==> src/rtl/apb_uart_pkg.sv <==
// Shared types and helpers for the APB master arbiter in front of the APB UART slave.
package apb_uart_pkg;

    localparam int unsigned NUM_REQ = 2;

    typedef enum logic [1:0] {
        ST_IDLE   = 2'd0,
        ST_SETUP  = 2'd1,
        ST_ACCESS = 2'd2
    } apb_state_e;

    // Width of the ACCESS wait counter; a disabled timeout still gets a 1-bit counter.
    function automatic int unsigned tmo_cnt_width(input int unsigned cycles);
        int unsigned w;
        if (cycles == 0) begin
            w = 1;
        end else begin
            w = 32'($clog2(cycles + 1));
        end
        return w;
    endfunction

endpackage

==> src/rtl/apb_master_arbiter_if.sv <==
// Requester command/response ports plus the APB master bus, bundled for the arbiter.
interface apb_master_arbiter_if
    import apb_uart_pkg::*;
#(
    parameter int unsigned ADDR_WIDTH = 4,
    parameter int unsigned DATA_WIDTH = 16
) ();

    logic [NUM_REQ-1:0]            req_valid;
    logic [NUM_REQ-1:0]            req_write;
    logic [NUM_REQ*ADDR_WIDTH-1:0] req_addr;
    logic [NUM_REQ*DATA_WIDTH-1:0] req_wdata;
    logic [NUM_REQ-1:0]            req_ready;
    logic [NUM_REQ-1:0]            rsp_valid;
    logic [DATA_WIDTH-1:0]         rsp_rdata;
    logic                          rsp_err;

    logic [ADDR_WIDTH-1:0]         PADDR;
    logic                          PSELx;
    logic                          PENABLE;
    logic                          PWRITE;
    logic [DATA_WIDTH-1:0]         PWDATA;
    logic                          PREADY;
    logic [DATA_WIDTH-1:0]         PRDATA;
    logic                          PSLVERR;

    logic                          grant_id;
    logic                          busy;

    modport master (
        input  req_valid, req_write, req_addr, req_wdata,
        output req_ready, rsp_valid, rsp_rdata, rsp_err,
        output PADDR, PSELx, PENABLE, PWRITE, PWDATA,
        input  PREADY, PRDATA, PSLVERR,
        output grant_id, busy
    );

    modport slave (
        output req_valid, req_write, req_addr, req_wdata,
        input  req_ready, rsp_valid, rsp_rdata, rsp_err,
        input  PADDR, PSELx, PENABLE, PWRITE, PWDATA,
        output PREADY, PRDATA, PSLVERR,
        input  grant_id, busy
    );

endinterface

==> src/rtl/rr_arbiter2.sv <==
// Two-way round-robin arbiter; a tie goes to the requester that did not win last.
module rr_arbiter2
    import apb_uart_pkg::*;
(
    input  logic [NUM_REQ-1:0] req,
    input  logic               last_grant,
    input  logic               enable,
    output logic [NUM_REQ-1:0] gnt,
    output logic               gnt_id
);

    always_comb begin
        gnt    = '0;
        gnt_id = last_grant;
        case (req)
            2'b01:   gnt_id = 1'b0;
            2'b10:   gnt_id = 1'b1;
            2'b11:   gnt_id = ~last_grant;
            default: gnt_id = last_grant;
        endcase
        if (enable && (req != '0)) begin
            gnt = gnt_id ? 2'b10 : 2'b01;
        end
    end

endmodule

==> src/rtl/apb_master_arbiter.sv <==
// APB master shared by two requesters: round-robin accept, SETUP/ACCESS sequencing,
// PREADY wait states with optional timeout abort, and per-requester response pulses.
module apb_master_arbiter
    import apb_uart_pkg::*;
#(
    parameter int unsigned ADDR_WIDTH     = 4,
    parameter int unsigned DATA_WIDTH     = 16,
    parameter int unsigned TIMEOUT_CYCLES = 16
) (
    input logic                  PCLK,
    input logic                  PRESETn,
    apb_master_arbiter_if.master bus
);

    localparam int unsigned      CNT_W   = tmo_cnt_width(TIMEOUT_CYCLES);
    localparam logic [CNT_W-1:0] CNT_MAX = '1;
    localparam logic [CNT_W-1:0] TMO_VAL = CNT_W'(TIMEOUT_CYCLES);
    localparam bit               TMO_EN  = (TIMEOUT_CYCLES != 0);

    apb_state_e              state_q, state_d;
    logic                    psel_q, psel_d;
    logic                    penable_q, penable_d;
    logic                    pwrite_q, pwrite_d;
    logic [ADDR_WIDTH-1:0]   paddr_q, paddr_d;
    logic [DATA_WIDTH-1:0]   pwdata_q, pwdata_d;
    logic [NUM_REQ-1:0]      rsp_valid_q, rsp_valid_d;
    logic [DATA_WIDTH-1:0]   rsp_rdata_q, rsp_rdata_d;
    logic                    rsp_err_q, rsp_err_d;
    logic                    grant_id_q, grant_id_d;
    logic                    last_grant_q, last_grant_d;
    logic                    busy_q, busy_d;
    logic [CNT_W-1:0]        wait_cnt_q, wait_cnt_d;

    logic                    timeout_c;
    logic                    complete_c;
    logic                    accept_en_c;
    logic [NUM_REQ-1:0]      gnt_c;
    logic                    gnt_id_c;
    logic                    any_gnt_c;

    assign timeout_c   = TMO_EN && (wait_cnt_q == TMO_VAL);
    assign complete_c  = (state_q == ST_ACCESS) && (bus.PREADY || timeout_c);
    assign accept_en_c = (state_q == ST_IDLE) || complete_c;
    assign any_gnt_c   = |gnt_c;

    rr_arbiter2 u_arb (
        .req        (bus.req_valid),
        .last_grant (last_grant_q),
        .enable     (accept_en_c),
        .gnt        (gnt_c),
        .gnt_id     (gnt_id_c)
    );

    always_comb begin
        state_d      = state_q;
        pwrite_d     = pwrite_q;
        paddr_d      = paddr_q;
        pwdata_d     = pwdata_q;
        rsp_valid_d  = '0;
        rsp_rdata_d  = rsp_rdata_q;
        rsp_err_d    = rsp_err_q;
        grant_id_d   = grant_id_q;
        last_grant_d = last_grant_q;
        wait_cnt_d   = wait_cnt_q;

        case (state_q)
            ST_IDLE: begin
                if (any_gnt_c) state_d = ST_SETUP;
            end
            ST_SETUP: begin
                state_d    = ST_ACCESS;
                wait_cnt_d = '0;
            end
            ST_ACCESS: begin
                if (complete_c) begin
                    state_d = any_gnt_c ? ST_SETUP : ST_IDLE;
                end else if (wait_cnt_q != CNT_MAX) begin
                    wait_cnt_d = wait_cnt_q + CNT_W'(1);
                end
            end
            default: state_d = ST_IDLE;
        endcase

        // Response goes to the owner of the finishing transfer, before any new grant lands.
        if (complete_c) begin
            rsp_valid_d[grant_id_q] = 1'b1;
            rsp_rdata_d = bus.PREADY ? bus.PRDATA : '0;
            rsp_err_d   = bus.PREADY ? bus.PSLVERR : 1'b1;
        end

        if (any_gnt_c) begin
            grant_id_d   = gnt_id_c;
            last_grant_d = gnt_id_c;
            pwrite_d     = bus.req_write[gnt_id_c];
            paddr_d      = gnt_id_c ? bus.req_addr[2*ADDR_WIDTH-1 -: ADDR_WIDTH]
                                    : bus.req_addr[ADDR_WIDTH-1:0];
            pwdata_d     = gnt_id_c ? bus.req_wdata[2*DATA_WIDTH-1 -: DATA_WIDTH]
                                    : bus.req_wdata[DATA_WIDTH-1:0];
        end

        psel_d    = (state_d != ST_IDLE);
        penable_d = (state_d == ST_ACCESS);
        busy_d    = (state_d != ST_IDLE);
    end

    always_ff @(posedge PCLK or negedge PRESETn) begin
        if (!PRESETn) begin
            state_q      <= ST_IDLE;
            psel_q       <= 1'b0;
            penable_q    <= 1'b0;
            pwrite_q     <= 1'b0;
            paddr_q      <= '0;
            pwdata_q     <= '0;
            rsp_valid_q  <= '0;
            rsp_rdata_q  <= '0;
            rsp_err_q    <= 1'b0;
            grant_id_q   <= 1'b0;
            last_grant_q <= 1'b1;
            busy_q       <= 1'b0;
            wait_cnt_q   <= '0;
        end else begin
            state_q      <= state_d;
            psel_q       <= psel_d;
            penable_q    <= penable_d;
            pwrite_q     <= pwrite_d;
            paddr_q      <= paddr_d;
            pwdata_q     <= pwdata_d;
            rsp_valid_q  <= rsp_valid_d;
            rsp_rdata_q  <= rsp_rdata_d;
            rsp_err_q    <= rsp_err_d;
            grant_id_q   <= grant_id_d;
            last_grant_q <= last_grant_d;
            busy_q       <= busy_d;
            wait_cnt_q   <= wait_cnt_d;
        end
    end

    assign bus.req_ready = gnt_c;
    assign bus.rsp_valid = rsp_valid_q;
    assign bus.rsp_rdata = rsp_rdata_q;
    assign bus.rsp_err   = rsp_err_q;
    assign bus.PADDR     = paddr_q;
    assign bus.PSELx     = psel_q;
    assign bus.PENABLE   = penable_q;
    assign bus.PWRITE    = pwrite_q;
    assign bus.PWDATA    = pwdata_q;
    assign bus.grant_id  = grant_id_q;
    assign bus.busy      = busy_q;

endmodule

==> src/flat_wrapper.sv <==
// flat-port wrapper written by rule: the top's interface ports become plain ports
module apb_master_arbiter_flat import apb_uart_pkg::*;
#(
    parameter int unsigned ADDR_WIDTH     = 4,
    parameter int unsigned DATA_WIDTH     = 16,
    parameter int unsigned TIMEOUT_CYCLES = 16
)
  (PCLK, PRESETn, bus_req_valid, bus_req_write, bus_req_addr, bus_req_wdata, bus_req_ready, bus_rsp_valid, bus_rsp_rdata, bus_rsp_err, bus_PADDR, bus_PSELx, bus_PENABLE, bus_PWRITE, bus_PWDATA, bus_PREADY, bus_PRDATA, bus_PSLVERR, bus_grant_id, bus_busy);
  apb_master_arbiter_if #(.ADDR_WIDTH(ADDR_WIDTH), .DATA_WIDTH(DATA_WIDTH)) bus_i ();
  input logic PCLK;
  input logic PRESETn;
  input wire logic [$bits(bus_i.req_valid)-1:0] bus_req_valid;
  input wire logic [$bits(bus_i.req_write)-1:0] bus_req_write;
  input wire logic [$bits(bus_i.req_addr)-1:0] bus_req_addr;
  input wire logic [$bits(bus_i.req_wdata)-1:0] bus_req_wdata;
  output wire logic [$bits(bus_i.req_ready)-1:0] bus_req_ready;
  output wire logic [$bits(bus_i.rsp_valid)-1:0] bus_rsp_valid;
  output wire logic [$bits(bus_i.rsp_rdata)-1:0] bus_rsp_rdata;
  output wire logic [$bits(bus_i.rsp_err)-1:0] bus_rsp_err;
  output wire logic [$bits(bus_i.PADDR)-1:0] bus_PADDR;
  output wire logic [$bits(bus_i.PSELx)-1:0] bus_PSELx;
  output wire logic [$bits(bus_i.PENABLE)-1:0] bus_PENABLE;
  output wire logic [$bits(bus_i.PWRITE)-1:0] bus_PWRITE;
  output wire logic [$bits(bus_i.PWDATA)-1:0] bus_PWDATA;
  input wire logic [$bits(bus_i.PREADY)-1:0] bus_PREADY;
  input wire logic [$bits(bus_i.PRDATA)-1:0] bus_PRDATA;
  input wire logic [$bits(bus_i.PSLVERR)-1:0] bus_PSLVERR;
  output wire logic [$bits(bus_i.grant_id)-1:0] bus_grant_id;
  output wire logic [$bits(bus_i.busy)-1:0] bus_busy;
  assign bus_i.req_valid = bus_req_valid;
  assign bus_i.req_write = bus_req_write;
  assign bus_i.req_addr = bus_req_addr;
  assign bus_i.req_wdata = bus_req_wdata;
  assign bus_req_ready = bus_i.req_ready;
  assign bus_rsp_valid = bus_i.rsp_valid;
  assign bus_rsp_rdata = bus_i.rsp_rdata;
  assign bus_rsp_err = bus_i.rsp_err;
  assign bus_PADDR = bus_i.PADDR;
  assign bus_PSELx = bus_i.PSELx;
  assign bus_PENABLE = bus_i.PENABLE;
  assign bus_PWRITE = bus_i.PWRITE;
  assign bus_PWDATA = bus_i.PWDATA;
  assign bus_i.PREADY = bus_PREADY;
  assign bus_i.PRDATA = bus_PRDATA;
  assign bus_i.PSLVERR = bus_PSLVERR;
  assign bus_grant_id = bus_i.grant_id;
  assign bus_busy = bus_i.busy;
  apb_master_arbiter #(.ADDR_WIDTH(ADDR_WIDTH), .DATA_WIDTH(DATA_WIDTH), .TIMEOUT_CYCLES(TIMEOUT_CYCLES)) u_core (.PCLK(PCLK), .PRESETn(PRESETn), .bus(bus_i));
endmodule
==> config.mk <==
export PLATFORM = asap7
export DESIGN_NAME = apb_master_arbiter_flat
export DESIGN_NICKNAME = d
export VERILOG_FILES = /design/src/rtl/apb_uart_pkg.sv /design/src/rtl/apb_master_arbiter_if.sv /design/src/rtl/rr_arbiter2.sv /design/src/rtl/apb_master_arbiter.sv /design/src/flat_wrapper.sv
export SDC_FILE = /design/constraint.sdc
export NUM_CORES = 1
export LEC_CHECK = 0
export BUFFER_PORTS_ARGS = -buffer_cell BUFx2_ASAP7_75t_R
export CAP_MARGIN = 5
export CORE_MARGIN = 1.5
export CORE_UTILIZATION = 37
export CORNER = BC
export CTS_CLUSTER_DIAMETER = 15
export DETAILED_ROUTE_END_ITERATION = 10
export HOLD_SLACK_MARGIN = 2.0
export SLEW_MARGIN = 20
export SYNTH_ARGS = -nofsm -noshare
export SYNTH_HDL_FRONTEND = slang
export SYNTH_SLANG_ARGS = --single-unit
==> constraint.sdc <==
# times in ps, capacitances in fF
create_clock -name PCLK -period 260 [get_ports PCLK]
set_input_delay 52 -clock PCLK [delete_from_list [all_inputs] [get_ports PCLK]]
set_output_delay 52 -clock PCLK [all_outputs]
set_load 5 [all_outputs]
==> reports/qor.txt, run 1 <==
Status: finished, final reports clean
Worst-path clk slew: 35 ps
Compound-Gate Fraction of Synth Area: 0.280
CTS tree: built
Num rows: 37
Ant. Diodes: 0
Clock Sinks: 50
Synth Warn #: 1
CTS Hold Bufs: 0
Top FF cell, synth: DFFASRHQNx1
Worst r2r src: u_core.wait_cnt_q[1]
Crit Path Max Fanout: 7
PortBufs: 109
First-pass GRT wire length: 1490 um
Worst R2R End: u_core.bus.PSELx
GPL Wtd Cong: 0.554
Fmax achieved: 3960 MHz
Synth Cell Area: 39.6 um^2
Die Area: 178 um^2
GR Overflow Total: 0
Htree depth: 2
First-pass DRT Iterations: 4
I/O pin total: 110
Filler cells: 595
Clock Latency Late Sink: 43 ps
Post-DP HPWL: 716 um
Largest net degree at the start of global routing: 33
Max Cap Violations: 0
Clock power frac: 0.110
Util after Layout: 0.503
Cts bufs inserted: 5
Routed Antenna Nets: 0
Async S/R FF share, synth: 1.00
Commonest non-fill, non-tap cells in the layout: BUFx2, DFFASRHQNx1, TIEHIx1
# DRC: 0
Xor and xnor area share after synthesis: 0
Power share of the combinational group: 0.562
Power Total: 0.00165 W
Placed Cells: 488
Vias: 3179
Hold Crit Class: input pin to async pin
Mapped Cells: 273
Vias per inst: 6.33
Synth Area per Inst: 0.145 um^2
Starting DRT DRC Count: 89
Worst reg2reg path depth: 5
Slew headroom: 0.642
Initial core utilization: 0.385
Clk_skew: 4.91 ps
Distinct cells, synth: 30
Critical path class: flip-flop to output port
LEAKAGE: 23.9 nW
Adder-cell share of the synthesized area: 0
Crit path arrival time: 201 ps
Seq/Total Area, Yosys: 0.478
Chip Height: 13.4 um
Wl on M2: 362 um
Per-cell routed wire length: 1.89 um
Fin crit share: 0.972
Internal Power: 0.000903 W
Total GRT Usage: 0.0638
Clk buf depth: 2
M4 WL post-DR: 86 um
Largest family of logic cells by synthesized area: compound AO/OA/AOI/OAI gates
Vias in the first global route: 3035
R2r setup slk: 56 ps
Max-slew violations: 0
Final setup vio count: 0
Synthesized flop and latch total: 50
Final Hold Viols: 0
Startpoint Class: flip-flop
Die Width: 13.4 um
Sw power: 0.000749 W
Ratio of cells with drive above 1 in the final layout: 0.390
Sequential share of power: 0.328
Crit end category: output port
Nets@finish: 491
VDD IR-drop max: 0.00787 V
Minimum clock period: 253 ps
Power per cell area: 31900 mW/mm^2
Commonest non-fill, non-tap cell in the layout: BUFx2
Simple-gate share of the synthesized area: 0.128
Worst slew pin tran: 115 ps
Area occupied by multi-input gates: 16.2 um^2
Core ar.: 103 um^2
CP required: 208 ps
Routed WL: 949 um
Synth-to-layout area growth: 30.7%
TNS Setup: 0 ps
Reg area: 19.0 um^2
Sw frac: 0.453
Clock root cell: BUFx2
Final Non-Filler Cells: 502
Routed wl M3: 424 um
[synthesized netlist by cell type, drive strengths merged (2+ instances only)]
cell type | n | area, um^2
DFFASRHQN | 50 | 19.0
INV | 48 | 2.11
AOI21 | 25 | 2.92
OA21 | 25 | 2.55
BUF | 24 | 2.36
OAI21 | 23 | 2.68
OR3 | 23 | 2.01
AO32 | 16 | 1.87
NOR2 | 8 | 0.758
AND3 | 7 | 0.612
AND2 | 4 | 0.350
AO21 | 4 | 0.350
NAND2 | 3 | 0.321
OR5 | 3 | 0.350
OR4 | 2 | 0.204
[per-stage QoR]
step | hold slack, ps | area (um^2) | worst slack (ps)
final | 17.2 | 51.8 | 7.29
after global routing | 15.2 | 51.8 | -0.339
after CTS | 17.4 | 51.4 | 0.629
after detailed placement | 40.0 | 50.1 | 50.7
after global placement | 39.3 | 50.1 | 50.9
after floorplan | 26.2 | 41.8 | 55.8
[cells by family after synthesis]
family | Yosys count
other cells | 1
buf+inv | 72
flops | 50
compound gates | 97
simple gates | 53
[power groups by stage]
stage          sequential, W  clock [W]  combinational [W]
2_1_floorplan       0.000522          0           0.000766
3_3_place_gp        0.000555          0           0.000910
3_5_place_dp        0.000557          0           0.000914
4_1_cts             0.000548   0.000185           0.000916
5_1_grt             0.000549   0.000192           0.000972
6_report            0.000542   0.000181           0.000928
[registers in the layout (all words and copies together) (netlist names)]
name                  count
u_core.bus.PSELx          1
u_core.bus.PWRITE         1
u_core.bus.grant_id       1
u_core.bus.rsp_rdata     16
u_core.bus.PADDR          4
u_core.bus.rsp_err        1
u_core.last_grant_q       1
u_core.bus.PWDATA        16
u_core.bus.PENABLE        1
u_core.state_q            1
u_core.wait_cnt_q         5
u_core.bus.rsp_valid      2
[layer usage]
metal  vias up  track usage  part of all wire
M1        1181            -                 -
M2        1726        0.138              0.38
M3         192        0.114              0.45
M4          80       0.0311             0.091
M5           0       0.0330             0.079
M6           0            0                 0
M7           -            0                 0
[worst max-delay path by stage]
stage                          from          endpoint  slack (ps)  cells after the start
5_1_grt        u_core.wait_cnt_q[1]  bus_req_ready[0]        -0.3                      5
6_report       u_core.wait_cnt_q[1]  bus_req_ready[0]           7                      5
4_1_cts        u_core.wait_cnt_q[0]  bus_req_ready[0]         0.6                      5
3_5_place_dp   u_core.wait_cnt_q[3]  bus_req_ready[0]          51                      5
3_3_place_gp   u_core.wait_cnt_q[3]  bus_req_ready[0]          51                      5
2_1_floorplan  u_core.wait_cnt_q[3]  bus_req_ready[0]          56                      5
[what timing repair did]
action,in CTS,in global routing
setup buffers,1,5
endpoints found under the hold margin,0,0
gates cloned,0,0
resized for setup,0,0
endpoints found under the setup margin,2,2
[worst max-delay path: stages, from the launching register on]
cell	delay, ps
DFFASRHQNx1	68
NAND3x2	16
OA31x2	26
NOR2x2	11
AND2x2	16
BUFx2	19
[area by class of cell]
cell class / count / area share
tie cells: 50 / 0.0422
repair buffers: 122 / 0.175
clock inverters: 1 / 0.00619
inverters: 48 / 0.0408
clock buffers: 7 / 0.0160
flip-flops and latches: 50 / 0.366
well taps: 74 / 0.0416
multi-input cells: 150 / 0.312
(Power assumes the default switching activity.)
==> run 2, diff against run 1 <==
CORE_UTILIZATION = 29   (was 37)
==> run 2 against run 1 <==
- register-to-register slack better by 10 ps
- cell area up 0.73%
- sequential power down 2%
- critical endpoint unchanged
==> reports/qor.txt, run 2 (synthesis results as in run 1) <==
Post-DP HPWL: 741 um (+3.5%)
Final setup vio count: 0 (unchanged)
Largest net degree at the start of global routing: 32 (-3.0%)
Fin crit share: 0.947 (-0.0245)
Num rows: 42 (+14%)
Startpoint Class: flip-flop
Vias: 3189 (+0.31%)
Max-slew violations: 0 (unchanged)
# DRC: 0 (unchanged)
Clock Sinks: 50 (unchanged)
Hold WS: 18.7 ps (+1.50 ps)
Clk buf depth: 2 (unchanged)
TNS Setup: 0 ps (unchanged)
Commonest non-fill, non-tap cell in the layout: BUFx2
First-pass GRT wire length: 1530 um (+2.8%)
Clock root cell: BUFx4
Sw frac: 0.457 (+0.00408)
Power per cell area: 31400 mW/mm^2 (-1.6%)
CTS tree: built
VDD IR-drop max: 0.00469 V (-40%)
Max Cap Violations: 0 (unchanged)
Sw power: 0.000749 W (about the same)
Commonest non-fill, non-tap cells in the layout: BUFx2, DFFASRHQNx1, TIEHIx1
Initial core utilization: 0.300 (-0.0850)
I/O pin total: 110 (unchanged)
Vias in the first global route: 2999 (-1.2%)
Clk_skew: 3.02 ps (-1.89 ps)
First-pass DRT Iterations: 4 (unchanged)
Slew headroom: 0.660 (+0.0178)
Hold Crit Class: input pin to flip-flop
Crit path arrival time: 194 ps (-6 ps)
Core ar.: 132 um^2 (+28%)
Total GRT Usage: 0.0546 (-0.00916)
Worst slew pin tran: 109 ps (-5.70 ps)
Clock Latency Late Sink: 43 ps (about the same)
Sequential share of power: 0.325 (-0.003)
Crit Path Max Fanout: 7 (unchanged)
Critical path class: flip-flop to output port
Routed WL: 976 um (+2.8%)
PortBufs: 109 (unchanged)
Cts bufs inserted: 5 (unchanged)
Status: finished, final reports clean
Filler cells: 650 (+9.2%)
CTS Hold Bufs: 0 (unchanged)
CP required: 208 ps (about the same)
Hold Crit Depth: 3
Routed Antenna Nets: 0 (unchanged)
Ant. Diodes: 0 (unchanged)
Die Area: 216 um^2 (+21%)
Fmax achieved: 4060 MHz (+2.6%)
Die Width: 14.7 um (+10%)
Hold path startpoint: bus_req_wdata[20]
RSZ-0062 raised after global routing: no
Worst-path clk slew: 23 ps (-12 ps)
GR Overflow Total: 0 (unchanged)
Starting DRT DRC Count: 90 (+1.1%)
Power share of the combinational group: 0.583 (+0.021)
Clock power frac: 0.092 (-0.018)
Worst setup path startpoint: u_core.wait_cnt_q[3]
Ratio of cells with drive above 1 in the final layout: 0.397 (+0.00704)
Nets@finish: 496 (+1.0%)
Worst r2r src: u_core.last_grant_q
Crit end category: output port
Synth-to-layout area growth: 31.7%
Chip Height: 14.7 um (+10%)
GPL Wtd Cong: 0.543 (-2.0%)
Worst reg2reg path depth: 5 (unchanged)
Per-cell routed wire length: 1.89 um (-0.14%)
Htree depth: 2 (unchanged)
LEAKAGE: 24.0 nW (+0.30%)
Internal Power: 0.000889 W (-1.6%)
Minimum clock period: 246 ps (-6.36 ps)
Final Hold Viols: 0 (unchanged)
Vias per inst: 6.17 (-2.6%)
run 2: per-layer routing:
metal | track usage | routed length, um | up-vias
M1 | - | - | 1191
M2 | 0.125 | 376 | 1735
M3 | 0.0983 | 425 | 226
M4 | 0.0334 | 140 | 37
M5 | 0.0127 | 33 | 0
M6 | 0 | 0 | 0
M7 | 0 | 0 | -
run 2: critical path, stage by stage, from the launching register on:
cell and delay [ps]:
DFFASRHQNx1 54, NAND3x2 19, OA31x2 25, NOR2x2 15
AND2x2 18, BUFx2 18
run 2: power groups by stage:
stage | logic (W) | registers (W) | clock network, W
final | 0.000955 | 0.000532 | 0.000151
after global routing | 0.00100 | 0.000540 | 0.000163
after CTS | 0.000942 | 0.000535 | 0.000155
after detailed placement | 0.000940 | 0.000544 | 0
after global placement | 0.000935 | 0.000544 | 0
after floorplan | 0.000766 | 0.000522 | 0
run 2: worst paths after layout:
path,end,slack (ps)
min in group asynchronous,u_core.bus.rsp_rdata[6],20
hold / removal,u_core.bus.PWDATA[4],19
hold reg to reg,u_core.bus.rsp_err,40
setup reg to reg,u_core.bus.PADDR[0],66
max in group asynchronous,u_core.bus.PWDATA[7],177
setup / recovery,bus_req_ready[0],14
run 2: stage by stage:
stage          power [W]  utilization  worst slack, ps  cells  instance area (um^2)
3_3_place_gp     0.00148        0.384             35.6    501                  50.8
4_1_cts          0.00163        0.391            0.278    511                  51.7
2_1_floorplan    0.00129            -             55.8    322                  41.8
5_1_grt          0.00170        0.395             7.23    517                  52.2
6_report         0.00164        0.395             13.7    517                  52.2
3_5_place_dp     0.00148        0.384             34.8    501                  50.8
run 2: cell type report:
class	instances	area, um^2	share of cell area
sequential	50	19.0	0.363
timing repair buffer	127	9.58	0.184
clock buffer	6	0.583	0.0112
tap	84	2.45	0.0469
tie	50	2.19	0.0419
multi-input combinational	150	16.2	0.310
inverter	48	2.11	0.0405
clock inverter	2	0.160	0.00307
run 2: repair_timing:
action,4_1_cts,5_1_grt
setup buffers,2,6
setup endpoints to repair,2,2
resized for setup,0,0
==> run 3, diff against run 2 <==
clock period = 257 ps   (was 260 ps; I/O delays follow)
==> run 3 against run 2 <==
- core utilization increased by 0.49 points
- worst setup slack got worse by 5.5 ps
- cell area increased by 1.2%
- clock power increased by 34%
- first-iteration DRC count decreased by 7.8%
- wire length increased by 0.41%
- hold slack got worse by 1.1 ps
- die area unchanged
- clock skew increased by 0.37 ps
- global-route usage increased by 0.077 points
- sequential power about the same
- critical path type unchanged
==> reports/qor.txt, run 3 (synthesis results as in run 1) <==
Status: finished, final reports clean
Cts bufs inserted: 5 (unchanged)
Fin crit share: 0.968
Clock Sinks: 50 (unchanged)
Hold Crit Class: input pin to flip-flop
GPL Wtd Cong: 0.556 (+2.5%)
Max Cap Violations: 0 (unchanged)
Area after DPL: 50.8 um^2 (+0.17%)
Crit end category: output port
Routed Antenna Nets: 0 (unchanged)
Global routing's busiest layer: M2
Worst r2r src: u_core.wait_cnt_q[3]
CTS Hold Bufs: 0 (unchanged)
Num rows: 42 (unchanged)
Die Area: 216 um^2 (unchanged)
Commonest non-fill, non-tap cells in the layout: BUFx2, DFFASRHQNx1, TIEHIx1
Worst reg2reg path depth: 6 (+1)
Post-cts resize count: 0 (unchanged)
Initial core utilization: 0.300 (unchanged)
Top cell family by delay on the critical path: simple AND/OR/NAND/NOR gates
CTS tree: built
Final setup vio count: 0 (unchanged)
RSZ-0062 raised after global routing: no
Worst setup path startpoint: u_core.wait_cnt_q[3]
CP required: 206 ps (-2 ps)
Hold Crit Depth: 3 (unchanged)
Vias: 3131 (-1.8%)
Ratio of cells with drive above 1 in the final layout: 0.399 (+0.00139)
Ant. Diodes: 0 (unchanged)
Clock root cell: BUFx4
Worst-path clk slew: 24 ps (about the same)
Crit path buf inv count: 1 (unchanged)
Chip Height: 14.7 um (unchanged)
VDD IR-drop max: 0.00476 V (+1.5%)
Routed WL: 980 um (+0.41%)
M2 Use GR: 0.131 (+0.00631)
Largest net degree at the start of global routing: 32 (unchanged)
CP cell instances: NAND3x2 -> OA31x2 -> NOR2x2 -> AND2x2 -> BUFx2
Htree depth: 2 (unchanged)
Crit path arrival time: 197 ps (+3 ps)
First-pass DRT Iterations: 4 (unchanged)
Starting DRT DRC Count: 83 (-7.8%)
Postcts setup bufs: 3 (+1)
Clock Latency Late Sink: 44 ps (about the same)
Slew headroom: 0.659 (-0.000690)
Post-DP HPWL: 753 um (+1.6%)
I/O pin total: 110 (unchanged)
PortBufs: 109 (unchanged)
Final Hold Viols: 0 (unchanged)
Vias per inst: 6.04 (-2.0%)
LEAKAGE: 24.5 nW (+2.3%)
Fmax achieved: 4020 MHz
Util after Layout: 0.399 (+0.00485)
Final Cell Area: 52.8 um^2 (+1.2%)
Commonest non-fill, non-tap cell in the layout: BUFx2
Total GRT Usage: 0.0554 (+0.000772)
R2r setup slk: 64 ps (-2 ps)
GR Overflow Total: 0 (unchanged)
Clk buf depth: 2 (unchanged)
Crit Path Max Fanout: 8 (+1)
Per-cell routed wire length: 1.89 um (+0.22%)
Stages on worst setup path: 5 (unchanged)
Vias in the first global route: 2940 (-2.0%)
Startpoint Class: flip-flop
Max-slew violations: 0 (unchanged)
TNS Setup: 0 ps (unchanged)
Worst setup path end: bus_req_ready[0]
First-pass GRT wire length: 1550 um (+1.4%)
Core ar.: 132 um^2 (unchanged)
Minimum clock period: 249 ps
M3 Usage GRT: 0.0969 (-0.00142)
# DRC: 0 (unchanged)
Largest stage delay, worst path: 53 ps (about the same)
Nets@finish: 497 (+0.20%)
Critical path class: flip-flop to output port
Clk_skew: 3.39 ps (+0.371 ps)
Worst R2R End: u_core.bus.rsp_rdata[13]
Synth-to-layout area growth: 33.3%
M4 track demand over resource: 0.0308 (-0.00259)
Critical path's slowest cell: DFFASRHQNx1
Die Width: 14.7 um (unchanged)
Power per cell area: 32200 mW/mm^2 (+2.8%)
Worst slew pin tran: 109 ps (+0.221 ps)
run 3: layer usage:
layer	vias up	wire [um]
M7	-	0
M6	0	0
M2	1699	407
M3	197	418
M4	42	117
M5	0	36
M1	1193	-
run 3: how the worst min path moves through the flow:
stage	startpoint	to	slack, ps
after CTS	bus_req_wdata[31]	u_core.bus.PWDATA[15]	19
final	bus_req_wdata[25]	u_core.bus.PWDATA[9]	18
after floorplan	PRESETn	u_core.last_grant_q	26
after global routing	bus_PRDATA[8]	u_core.bus.rsp_rdata[8]	17
after detailed placement	u_core.bus.rsp_err	u_core.bus.rsp_err	40
after global placement	u_core.bus.rsp_err	u_core.bus.rsp_err	39
run 3: tightest hold or removal path: cells and delay by family:
| kind | cells | cell delay [ps] |
|---|---|---|
| buf+inv | 1 | 11 |
| compound gates | 2 | 15 |
run 3: metrics by stage:
| step | instances | hold WS [ps] | total power, W | setup WS (ps) |
|---|---|---|---|---|
| 2_1_floorplan | 322 | 25.6 | 0.00130 | 53.4 |
| 3_3_place_gp | 502 | 39.1 | 0.00150 | 33.5 |
| 3_5_place_dp | 502 | 39.9 | 0.00150 | 32.0 |
| 4_1_cts | 513 | 18.6 | 0.00171 | 0.523 |
| 5_1_grt | 518 | 17.5 | 0.00177 | 2.94 |
| 6_report | 518 | 17.6 | 0.00170 | 8.20 |
run 3: area by class of cell:
class	instances	area, um^2
clock buffers	7	0.977
clock inverters	1	0.321
fillers	687	79.4
inverters	48	2.11
multi-input cells	150	16.2
flip-flops and latches	50	19.0
well taps	84	2.45
tie cells	50	2.19
repair buffers	128	9.67
run 3: power by group:
group | internal, W | total [W] | switching [W]
sequential | 0.000466 | 0.000535 | 0.0000691
clock | 0.000103 | 0.000202 | 0.0000988
combinational | 0.000375 | 0.000966 | 0.000591
total | 0.000944 | 0.00170 | 0.000759
